<file path="src/rtl/seg_scan_decoder.sv">
// Receive-side decoder for a multiplexed, active-low 4-digit 7-segment bus.
// Debounces each digit strobe, decodes its glyph and publishes whole frames.
module seg_scan_decoder #(
  parameter int STABLE  = 4,
  parameter int TIMEOUT = 100000
) (
  input  logic        clk_i,
  input  logic        rst_ni,
  input  logic [7:0]  seg_i,
  input  logic [3:0]  an_i,
  output logic [15:0] digits_o,
  output logic [3:0]  dp_o,
  output logic        frame_valid_o,
  output logic        err_o,
  output logic        stale_o
);

  typedef enum logic [1:0] {IDLE, SETTLE, HELD} state_e;

  logic [3:0]  an_s1_q, an_q, prev_an_q;
  logic [7:0]  seg_s1_q, seg_q, prev_seg_q;
  state_e      state_q;
  logic [7:0]  cnt_q;
  logic [3:0]  flags_q, flags_d;
  logic [15:0] shadow_q;
  logic [3:0]  shadow_dp_q;
  logic [15:0] digits_q;
  logic [3:0]  dp_q;
  logic        frame_valid_q, err_q;
  logic [23:0] stale_cnt_q, stale_cnt_d;

  logic       an_onecold, same, capture, publish, shadow_err;
  logic [3:0] glyph_code;

  always_comb begin
    glyph_code = 4'hF;
    case (seg_q[7:1])
      7'b0000001: glyph_code = 4'h0;
      7'b1001111: glyph_code = 4'h1;
      7'b0010010: glyph_code = 4'h2;
      7'b0000110: glyph_code = 4'h3;
      7'b1001100: glyph_code = 4'h4;
      7'b0100100: glyph_code = 4'h5;
      7'b0100000: glyph_code = 4'h6;
      7'b0001111: glyph_code = 4'h7;
      7'b0000000: glyph_code = 4'h8;
      7'b0000100: glyph_code = 4'h9;
      7'b1111110: glyph_code = 4'hA;
      7'b1111111: glyph_code = 4'hB;
      default:    glyph_code = 4'hF;
    endcase
  end

  // SETTLE is only ever entered with a one-cold select, so a capture there
  // always targets exactly one slot: the zero bit of an_q, i.e. ~an_q.
  always_comb begin
    an_onecold = 1'b0;
    case (an_q)
      4'b1110, 4'b1101, 4'b1011, 4'b0111: an_onecold = 1'b1;
      default:                            an_onecold = 1'b0;
    endcase
    same        = ({an_q, seg_q} == {prev_an_q, prev_seg_q});
    capture     = (state_q == SETTLE) && same && (cnt_q == 8'(STABLE - 1));
    publish     = &flags_q;
    flags_d     = (publish ? 4'b0000 : flags_q) | (capture ? ~an_q : 4'b0000);
    shadow_err  = 1'b0;
    for (int i = 0; i < 4; i++) begin
      if (shadow_q[4*i +: 4] == 4'hF) shadow_err = 1'b1;
    end
    stale_cnt_d = publish ? 24'd0 :
                  (stale_cnt_q == 24'(TIMEOUT)) ? stale_cnt_q : stale_cnt_q + 24'd1;
  end

  always_ff @(posedge clk_i) begin
    if (!rst_ni) begin
      state_q <= IDLE;
      cnt_q   <= 8'd0;
    end else begin
      case (state_q)
        IDLE: begin
          if (an_onecold) begin
            state_q <= SETTLE;
            cnt_q   <= 8'd1;
          end
        end
        SETTLE: begin
          if (capture) begin
            state_q <= HELD;
          end else if (same) begin
            cnt_q <= cnt_q + 8'd1;
          end else begin
            cnt_q   <= 8'd1;
            state_q <= an_onecold ? SETTLE : IDLE;
          end
        end
        HELD: begin
          if (an_q != prev_an_q) begin
            cnt_q   <= 8'd1;
            state_q <= an_onecold ? SETTLE : IDLE;
          end
        end
        default: state_q <= IDLE;
      endcase
    end
  end

  // Publishing reads the shadow before this cycle's capture lands in it.
  always_ff @(posedge clk_i) begin
    if (!rst_ni) begin
      an_s1_q       <= 4'hF;
      an_q          <= 4'hF;
      prev_an_q     <= 4'hF;
      seg_s1_q      <= 8'hFF;
      seg_q         <= 8'hFF;
      prev_seg_q    <= 8'hFF;
      flags_q       <= 4'b0000;
      shadow_q      <= 16'h0000;
      shadow_dp_q   <= 4'b0000;
      digits_q      <= 16'h0000;
      dp_q          <= 4'b0000;
      frame_valid_q <= 1'b0;
      err_q         <= 1'b0;
      stale_cnt_q   <= 24'd0;
    end else begin
      an_s1_q       <= an_i;
      an_q          <= an_s1_q;
      prev_an_q     <= an_q;
      seg_s1_q      <= seg_i;
      seg_q         <= seg_s1_q;
      prev_seg_q    <= seg_q;
      flags_q       <= flags_d;
      frame_valid_q <= publish;
      stale_cnt_q   <= stale_cnt_d;
      if (publish) begin
        digits_q <= shadow_q;
        dp_q     <= shadow_dp_q;
        err_q    <= shadow_err;
      end
      for (int i = 0; i < 4; i++) begin
        if (capture && !an_q[i]) begin
          shadow_q[4*i +: 4] <= glyph_code;
          shadow_dp_q[i]     <= ~seg_q[0];
        end
      end
    end
  end

  assign digits_o      = digits_q;
  assign dp_o          = dp_q;
  assign frame_valid_o = frame_valid_q;
  assign err_o         = err_q;
  assign stale_o       = (stale_cnt_q == 24'(TIMEOUT));

endmodule

</file>
<file path="config.mk">
export PLATFORM = asap7
export DESIGN_NAME = seg_scan_decoder
export DESIGN_NICKNAME = d
export VERILOG_FILES = /design/src/rtl/seg_scan_decoder.sv
export SDC_FILE = /design/constraint.sdc
export NUM_CORES = 1
export LEC_CHECK = 0
export BUFFER_PORTS_ARGS = -buffer_cell BUFx3_ASAP7_75t_R
export CAP_MARGIN = 10
export CORE_MARGIN = 1
export CORE_UTILIZATION = 50
export CORNER = TC
export CTS_CLUSTER_DIAMETER = 40
export CTS_CLUSTER_SIZE = 14
export DETAILED_ROUTE_END_ITERATION = 6
export PLACE_DENSITY = 0.77
export SYNTH_ARGS = -nofsm -noshare
export SYNTH_HDL_FRONTEND = slang
export SYNTH_SLANG_ARGS = --single-unit
</file>
<file path="constraint.sdc">
# times in ps, capacitances in fF
create_clock -name clk_i -period 370 [get_ports clk_i]
set_input_delay 37 -clock clk_i [delete_from_list [all_inputs] [get_ports clk_i]]
set_output_delay 37 -clock clk_i [all_outputs]
set_load 2 [all_outputs]
</file>
==> results of run 1 <==
[state kept, by name, indices dropped and copies added (netlist names), 8 cells and up]
signal       flops
stale_cnt_q     24
shadow_q        16
digits_o        16
seg_s1_q         8
prev_seg_q       8
cnt_q            8
seg_q            8
[logic make-up after synthesis]
logic type,share of synthesized area [%]
AND/OR/NAND/NOR,26.7
flip-flops,43.1
buffers and inverters,8.59
AO/OA/AOI/OAI,17.5
XOR/XNOR,4.12
[per-layer routing]
metal	vias to the layer above	GRT usage [%]	routed length [um]
M3	289	15.7	652
M6	0	0	0
M4	35	3.12	123
M1	2130	-	-
M7	-	0	0
M5	0	2.23	30
M2	2820	17.4	511
[final cells by class]
class	count	area, um2	share of cell area (%)
multi-input combinational	347	38.0	42.2
timing repair buffer	78	6.46	7.18
sequential	116	33.8	37.6
tap	92	2.68	2.98
inverter	79	3.46	3.84
clock buffer	27	5.26	5.85
clock inverter	4	0.321	0.356
[worst min-delay path by stage]
stage | depth (start not counted) | start | endpoint | slack [ps]
after floorplan | 1 | an_s1_q[0]$_SDFF_PN1_ | an_q[0]$_SDFF_PN1_ | 46
after global placement | 1 | an_s1_q[0]$_SDFF_PN1_ | an_q[0]$_SDFF_PN1_ | 46
after detailed placement | 1 | seg_s1_q[4]$_SDFF_PN1_ | seg_q[4]$_SDFF_PN1_ | 46
after CTS | 4 | seg_i[6] | seg_s1_q[6]$_SDFF_PN1_ | 7
after global routing | 4 | seg_i[4] | seg_s1_q[4]$_SDFF_PN1_ | 6
final | 4 | seg_i[6] | seg_s1_q[6]$_SDFF_PN1_ | 10
[Yosys cell counts, types with 11 or more instances]
library cell,instances
AND2x2_ASAP7_75t_R,16
AND3x1_ASAP7_75t_R,36
AND4x1_ASAP7_75t_R,18
AO31x2_ASAP7_75t_R,12
BUFx2_ASAP7_75t_R,24
DFFHQNx1_ASAP7_75t_R,116
INVx1_ASAP7_75t_R,79
NAND2x1_ASAP7_75t_R,61
OA211x2_ASAP7_75t_R,49
OA21x2_ASAP7_75t_R,11
OR2x2_ASAP7_75t_R,17
OR3x1_ASAP7_75t_R,19
OR4x1_ASAP7_75t_R,34
XNOR2x2_ASAP7_75t_R,12
[tightest hold or removal path: cells and delay by family]
family	cells	cell delay, ps
AND/OR/NAND/NOR	1	21
buffers and inverters	3	47
[power breakdown]
| part | internal, mW | leakage [nW] | switching [mW] | total [mW] |
|---|---|---|---|---|
| Clock | 0.294 | 8.12 | 0.153 | 0.447 |
| Sequential | 0.379 | 25.4 | 0.00667 | 0.386 |
| Combinational | 0.0272 | 51.8 | 0.0321 | 0.0593 |
[timing repair]
action                     CTS  global route
hold buffers                25             0
hold endpoints to repair    14             0
setup endpoints to repair    0             0
gates resized for setup      0             0
==> impl_metrics.toml, run 1 <==
[setup_path]
last_element_of_the_critical_path = "stale_o"
dominant_delay_contributor_by_cell_family_on_the_critical_path = "simple AND/OR/NAND/NOR gates"
timing.reg2reg.worst_path_depth = 5
timing.rr.start = "stale_cnt_q[1]$_SDFFE_PP0N_"
crit_path_max_fanout = 4
delay_contributed_by_the_slowest_stage_of_the_critical_path_ps = 65
cpMaxStageDelayCell = "DFFHQNx1_ASAP7_75t_R"
timing.critical_path.depth = 5
critPathBufInv = 1
crit_required_ps = 333
worst-setup-path-type = "reg2out"
critPathArrivalTime_ps = 303
reg2reg_to = "stale_cnt_q[23]$_SDFFE_PP0N_"
path_cells = "AND4x1 > AND5x1 > AND3x1 > AND3x1 > BUFx3"
cpMostUsedCell = "AND3x1_ASAP7_75t_R"
endpoint_kind = "output port"
worst-r2r-setup-slack_ps = 40
setup.worst_path.start_class = "flip-flop"
startpoint = "stale_cnt_q[21]$_SDFFE_PP0N_"

[placement]
place_area_um2 = 82.6
count_of_placed_standard_cells_including_taps = 687
globalplace.congestion = 0.541
place_ws_ps = 37.5
detailedPlacementHpwl_um = 930
placement.io_buffers = 36

[timing]
fin_tns_setup_ps = 0
setup_repair_after_global_routing_missed_its_margin = "false"
fin_crit_ps = 340
slew_violations = 0
max_slew_margin_pct = 58.4
timing.hold.ws_ps = 10.3
fin_ws_ps = 30.1
max_clock_freq_ghz = 2.94
period_utilisation_layout_pct = 91.9
setup-violations-final = 0
worst_pin_slew_ps = 133
final.setup_skew_ps = 5.66
final-hold-violation-count = 0

[route]
via_count = 5274
firstDrtPassIters = 4
via_count_normalized_by_instance_count = 7.10
drt_first_iter_violations = 145
detail-route-antenna-nets = 0
wire_per_inst_um = 1.77
drc_errors = 0
routed_wl_um = 1320

[global_routing]
first_pass_grt_wire_length_um = 2160
vias_in_the_first_global_route = 4698
global_route.usage.total_pct = 7.90
grt_start_max_net_pins = 43
grt_remaining_overflow = 0

[layout]
area_growth_syn_to_layout_pct = 14.6
nets = 653
fin_util_pct = 58.1
layout-drive-gt1-share_pct = 36.4
instances_no_fill = 743
fin_area_um2 = 90.0
layout.cells.most_common = "DFFHQNx1_ASAP7_75t_R"
top_library_cells_by_usage_in_the_layout_fill_and_taps_aside = "DFFHQNx1_ASAP7_75t_R, INVx1_ASAP7_75t_R, NAND2x1_ASAP7_75t_R"
layout.filler_cells = 725
antenna_cells = 0

[logic_synthesis]
ys.warnings.count = 1
synth.top_cells.by_area = "DFFHQNx1_ASAP7_75t_R, OA211x2_ASAP7_75t_R, NAND2x1_ASAP7_75t_R, OR4x1_ASAP7_75t_R, INVx1_ASAP7_75t_R"
syn_avg_cell_area_um2 = 0.136
syn-instance-count = 579
synth_ff_type = "DFFHQNx1_ASAP7_75t_R"
ys_seq_area_share_pct = 43.1
proportion_of_synthesized_flip_flops_having_asynchronous_set_or_reset_pct = 0
synth_cell_type_count = 37
postSynthNetCount = 593
post_synth_instance_area_um2 = 78.6
synth_top_area_cell = "DFFHQNx1_ASAP7_75t_R"
synth.top_cell.area_share_pct = 43.1
register_bit_total_from_synthesis = 116

[clocking]
clkSinkCount = 116
tritoncts = "built"
ctsRootBufferMaster = "BUFx4_ASAP7_75t_R"
cts.clk_slew.worst_paths_ps = 14
cts-buffers-inserted = 17
cts_max_level = 4
clockBufferDepth = 2
worst_skew_pair.late_latency_ps = 83
setup_buffers_after_cts = 0

[pwr]
total_chip_power_uw = 892
total_leakage_power_nw = 85.3
power_per_cell_area_mw_per_mm2 = 9910
worst_ir_drop_vdd_mv = 3.22

[floorplan]
floorplan.die_area_um2 = 211
core.rowCount = 46
chipWidth_um = 14.5
die_height_um = 14.5
ios = 37
start_util_pct = 50.7
design.core.area_um2 = 155

[worst_hold_path]
hold_path_class = "in2reg"

[run_status]
status = "finished, final reports clean"

[run]
maxCapViolations = 0
Note: power is estimated with default switching activity, not from simulation.
==> run 2: changes to the inputs <==
Settings changed: BUFFER_PORTS_ARGS -buffer_cell BUFx3_ASAP7_75t_R to -buffer_cell BUFx2_ASAP7_75t_R, CTS_CLUSTER_SIZE 14 to 25.
==> run 2 against run 1 <==
Compared with the run above:
- utilization shrank 0.71 points
- worst setup slack lost 2.3 ps
- wire length grew 0.15%
- flip-flop and latch count is the same
- non-clock buffer count is the same
- register-to-register slack lost 5 ps
- sequential power is essentially flat
- die area is the same
- fmax shrank 0.66%
- combinational power shrank 0.8%
- cell count is the same
- critical path depth is the same
- critical path type unchanged
- highest routed layer unchanged
==> impl_metrics.toml, run 2 (synthesis gave the netlist of run 1 again) <==
[run_status]
status = "finished, final reports clean"

[route]
via_count = 5264
firstDrtPassIters = 4
via_count_normalized_by_instance_count = 7.08
drt_first_iter_violations = 128
route.layer.m2.wl_um = 506
drc_errors = 0
detail-route-antenna-nets = 0
wl_m3_um = 664
routed_wl_um = 1320
wire_per_inst_um = 1.78
detailroute.wirelength.m4_um = 114

[run]
maxCapViolations = 0

[timing]
period_utilisation_layout_pct = 92.5
slew_violations = 0
max_clock_freq_ghz = 2.92
fin_crit_ps = 342
max_slew_margin_pct = 57.1
fin_tns_setup_ps = 0
fin_ws_ps = 27.9
final-hold-violation-count = 0
worst_pin_slew_ps = 137
setup_repair_after_global_routing_missed_its_margin = "false"
final.setup_skew_ps = 5.58
setup-violations-final = 0

[pwr]
p_comb_share_pct = 6.9
power_per_cell_area_mw_per_mm2 = 9530
sequentialPowerShare_pct = 45.5
total_chip_power_uw = 848
p_clk_share_pct = 47.5
fraction_of_power_spent_switching_nets_pct = 21.4
netSwitchingPower_uw = 181
worst_ir_drop_vdd_mv = 3.46
int_power_uw = 666
total_leakage_power_nw = 82.5

[layout]
instances_no_fill = 743
multiInputGateArea_um2 = 38.0
number_of_flip_flops_in_the_largest_register = 24
area.sequential_um2 = 33.8
nets = 653
layout.cells.most_common = "DFFHQNx1_ASAP7_75t_R"
largest_register = "stale_cnt_q"
area_growth_syn_to_layout_pct = 13.2
top_library_cells_by_usage_in_the_layout_fill_and_taps_aside = "DFFHQNx1_ASAP7_75t_R, INVx1_ASAP7_75t_R, BUFx2_ASAP7_75t_R"
layout-drive-gt1-share_pct = 36.4
layout.filler_cells = 754
antenna_cells = 0

[floorplan]
die_height_um = 14.5
design.core.area_um2 = 155
ios = 37
floorplan.die_area_um2 = 211
chipWidth_um = 14.5
core.rowCount = 46
start_util_pct = 50.7

[setup_path]
worst-setup-path-type = "reg2out"
worst-r2r-setup-slack_ps = 35
critPathArrivalTime_ps = 305
endpoint_kind = "output port"
timing.critical_path.depth = 5
path_cells = "AND4x1 > AND5x1 > AND3x1 > AND3x1 > BUFx2"
cpMaxStageDelayCell = "DFFHQNx1_ASAP7_75t_R"
critPathBufInv = 1
crit_path_max_fanout = 4
delay_contributed_by_the_slowest_stage_of_the_critical_path_ps = 65
timing.reg2reg.worst_path_depth = 5
cpMostUsedCell = "AND3x1_ASAP7_75t_R"
dominant_delay_contributor_by_cell_family_on_the_critical_path = "simple AND/OR/NAND/NOR gates"
reg2reg_to = "stale_cnt_q[23]$_SDFFE_PP0N_"
timing.rr.start = "stale_cnt_q[1]$_SDFFE_PP0N_"
crit_required_ps = 333
setup.worst_path.start_class = "flip-flop"

[clocking]
clkSinkCount = 116
ctsRootBufferMaster = "BUFx4_ASAP7_75t_R"
tritoncts = "built"
cts.clk_slew.worst_paths_ps = 13
cts_max_level = 4
setup_buffers_after_cts = 0
cts-buffers-inserted = 17
clockBufferDepth = 2
cts_resized = 0
worst_skew_pair.late_latency_ps = 83

[placement]
placement.io_buffers = 36
count_of_placed_standard_cells_including_taps = 688
detailedPlacementHpwl_um = 935
globalplace.congestion = 0.554
place_ws_ps = 36.1

[global_routing]
global_route.usage.total_pct = 8.06
grt_remaining_overflow = 0
first_pass_grt_wire_length_um = 2220
vias_in_the_first_global_route = 4961
grt_start_max_net_pins = 46

[worst_hold_path]
hp-start = "an_i[2]"
hold_path_class = "in2reg"
timing.hold.worst_path_depth = 4
hold_end = "an_s1_q[2]$_SDFF_PN1_"
[run 2: stage by stage]
| step | instance area [um2] | hold slack [ps] | util (%) |
|---|---|---|---|
| 6_report | 88.9 | 11.6 | 57.4 |
| 2_1_floorplan | 78.6 | 45.7 | - |
| 5_1_grt | 88.9 | 6.62 | 57.4 |
| 3_3_place_gp | 82.1 | 45.8 | 53.0 |
| 4_1_cts | 88.9 | 8.84 | 57.4 |
| 3_5_place_dp | 82.1 | 46.0 | 53.0 |
[run 2: cell type report]
| type | count | area share (%) |
|---|---|---|
| well taps | 92 | 3.02 |
| flip-flops and latches | 116 | 38.1 |
| multi-input cells | 347 | 42.7 |
| clock inverters | 1 | 0.0820 |
| clock buffers | 30 | 5.54 |
| inverters | 79 | 3.89 |
| repair buffers | 78 | 6.69 |
[run 2: worst max-delay path by stage]
stage	from	end	slack, ps
global placement	stale_cnt_q[1]$_SDFFE_PP0N_	stale_cnt_q[23]$_SDFFE_PP0N_	41
CTS	stale_cnt_q[21]$_SDFFE_PP0N_	stale_o	25
finish	stale_cnt_q[21]$_SDFFE_PP0N_	stale_o	28
floorplan	an_q[1]$_SDFF_PN1_	cnt_q[1]$_SDFFE_PN0P_	64
detailed placement	stale_cnt_q[1]$_SDFFE_PP0N_	stale_cnt_q[23]$_SDFFE_PP0N_	36
global route	stale_cnt_q[21]$_SDFFE_PP0N_	stale_o	15
[run 2: tightest hold or removal path: stages]
cell               delay, ps
BUFx2_ASAP7_75t_R         15
BUFx2_ASAP7_75t_R         17
BUFx2_ASAP7_75t_R         17
OR2x2_ASAP7_75t_R         21
[run 2: timing repair]
action                                  4_1_cts  5_1_grt
hold endpoints to repair                     12        0
endpoints found under the setup margin        0        0
hold buffers                                 24        0
[run 2: metal layers]
layer	track usage [%]	vias up	share of wire, %
M7	0	-	0
M6	0	0	0
M5	2.78	0	2.6
M4	3.00	33	8.6
M3	16.2	277	50
M2	17.3	2823	38
M1	-	2131	-
[run 2: power groups by stage]
stage / clock network (mW) / registers (mW) / logic (mW)
after global routing: 0.419 / 0.386 / 0.0611
after global placement: 0 / 0.396 / 0.0531
after CTS: 0.406 / 0.386 / 0.0582
after detailed placement: 0 / 0.396 / 0.0539
after floorplan: 0 / 0.394 / 0.0500
final: 0.403 / 0.386 / 0.0588
==> run 3: changes to the inputs <==
Settings changed: MAX_ROUTING_LAYER set to M5.
==> run 3 against run 2 <==
Compared with the run above:
- cell area up 0.15%
- non-clock buffer count unchanged
- clock skew up 0.55 ps
- register-to-register slack about the same
- die area unchanged
- highest routed layer unchanged
- sequential share of layout area down 0.056 points
- global-route usage up 2.5 points
- critical endpoint unchanged
- power up 1.7%
- wire length up 1.3%
- utilization up 0.085 points
- sequential power about the same
==> impl_metrics.toml, run 3 (synthesis gave the netlist of run 1 again) <==
[timing]
fin_crit_ps = 341
setup_repair_after_global_routing_missed_its_margin = "false"
max_slew_margin_pct = 55.7
final-hold-violation-count = 0
setup-violations-final = 0
max_clock_freq_ghz = 2.94
final.setup_skew_ps = 6.13
fin_tns_setup_ps = 0
fin_ws_ps = 29.4
slew_violations = 0
worst_pin_slew_ps = 142
period_utilisation_layout_pct = 92.1

[layout]
multiInputGateArea_um2 = 38.0
nets = 653
antenna_cells = 0
fin_util_pct = 57.5
top_library_cells_by_usage_in_the_layout_fill_and_taps_aside = "DFFHQNx1_ASAP7_75t_R, INVx1_ASAP7_75t_R, BUFx2_ASAP7_75t_R"
number_of_flip_flops_in_the_largest_register = 24
area.sequential_um2 = 33.8
layout-drive-gt1-share_pct = 36.2
largest_register = "stale_cnt_q"
fin_area_um2 = 89.0
area_growth_syn_to_layout_pct = 13.3
layout.filler_cells = 745
layout.cells.most_common = "DFFHQNx1_ASAP7_75t_R"

[route]
via_count = 5257
firstDrtPassIters = 4
detail-route-antenna-nets = 0
drt_first_iter_violations = 161
wire_per_inst_um = 1.80
via_count_normalized_by_instance_count = 7.09
drc_errors = 0
routed_wl_um = 1340

[global_routing]
global_route.usage.total_pct = 10.6
first_pass_grt_wire_length_um = 2240
grt_remaining_overflow = 0
grt_start_max_net_pins = 46
vias_in_the_first_global_route = 4932

[floorplan]
die_height_um = 14.5
ios = 37
chipWidth_um = 14.5
core.rowCount = 46
floorplan.die_area_um2 = 211
start_util_pct = 50.7
design.core.area_um2 = 155

[setup_path]
last_element_of_the_critical_path = "stale_o"
setup.worst_path.start_class = "flip-flop"
reg2reg_to = "stale_cnt_q[23]$_SDFFE_PP0N_"
path_cells = "AND4x1 > AND5x1 > AND3x1 > AND3x1 > BUFx2"
timing.critical_path.depth = 5
critPathArrivalTime_ps = 304
startpoint = "stale_cnt_q[21]$_SDFFE_PP0N_"
worst-setup-path-type = "reg2out"
worst-r2r-setup-slack_ps = 34
crit_path_max_fanout = 4
timing.rr.start = "stale_cnt_q[1]$_SDFFE_PP0N_"
delay_contributed_by_the_slowest_stage_of_the_critical_path_ps = 65
critPathBufInv = 1
timing.reg2reg.worst_path_depth = 5
cpMaxStageDelayCell = "DFFHQNx1_ASAP7_75t_R"
crit_required_ps = 333
dominant_delay_contributor_by_cell_family_on_the_critical_path = "simple AND/OR/NAND/NOR gates"
cpMostUsedCell = "AND3x1_ASAP7_75t_R"
endpoint_kind = "output port"

[pwr]
worst_ir_drop_vdd_mv = 2.93
power_per_cell_area_mw_per_mm2 = 9680
total_leakage_power_nw = 82.8
total_chip_power_uw = 862

[clocking]
cts_max_level = 4
cts.clk_slew.worst_paths_ps = 13
ctsRootBufferMaster = "BUFx4_ASAP7_75t_R"
cts_resized = 0
tritoncts = "built"
cts-buffers-inserted = 17
clockBufferDepth = 2
worst_skew_pair.late_latency_ps = 83
clkSinkCount = 116

[placement]
place_ws_ps = 38.0
detailedPlacementHpwl_um = 941
place_area_um2 = 82.1
placement.io_buffers = 36
globalplace.congestion = 0.593

[run_status]
status = "finished, final reports clean"

[worst_hold_path]
timing.hold.worst_path_depth = 4
hold_path_class = "in2reg"

[run]
maxCapViolations = 0
-- run 3: tightest hold or removal path: stages --
cell and delay (ps):
BUFx2_ASAP7_75t_R 15, BUFx2_ASAP7_75t_R 17, BUFx2_ASAP7_75t_R 17, OR2x2_ASAP7_75t_R 21
-- run 3: through the flow --
step	instances	hold WS, ps
3_3_place_gp	688	45.8
4_1_cts	741	9.19
6_report	741	10.4
5_1_grt	741	5.53
3_5_place_dp	688	46.0
2_1_floorplan	579	45.7
-- run 3: final cells by class --
cell class | instances | area share, %
clock inverters | 1 | 0.0819
inverters | 79 | 3.88
repair buffers | 78 | 6.68
multi-input cells | 347 | 42.7
well taps | 92 | 3.01
clock buffers | 28 | 5.68
flip-flops and latches | 116 | 38.0
-- run 3: worst min path at each step --
stage | from | slack [ps] | end
after floorplan | an_s1_q[0]$_SDFF_PN1_ | 46 | an_q[0]$_SDFF_PN1_
after global placement | an_s1_q[0]$_SDFF_PN1_ | 46 | an_q[0]$_SDFF_PN1_
after detailed placement | seg_s1_q[6]$_SDFF_PN1_ | 46 | seg_q[6]$_SDFF_PN1_
after CTS | seg_i[7] | 9 | seg_s1_q[7]$_SDFF_PN1_
after global routing | an_i[2] | 6 | an_s1_q[2]$_SDFF_PN1_
final | seg_i[6] | 10 | seg_s1_q[6]$_SDFF_PN1_
-- run 3: per-layer routing --
metal  track usage [%]  up-vias  wire, um
M1                   -     2129         -
M2                17.6     2820       518
M3                16.4      271       669
M4                2.54       37       109
M5                3.13        0        40
M6                   -        0         0
M7                   -        -         0
-- run 3: timing repair --
item                                   4_1_cts  5_1_grt
setup buffers                                0        0
endpoints found under the hold margin       12        0
hold buffers                                24        0
-- run 3: power breakdown --
group	switching, mW	internal [mW]
clock network	0.143	0.275
registers	0.00641	0.379
logic	0.0323	0.0263
total	0.181	0.681
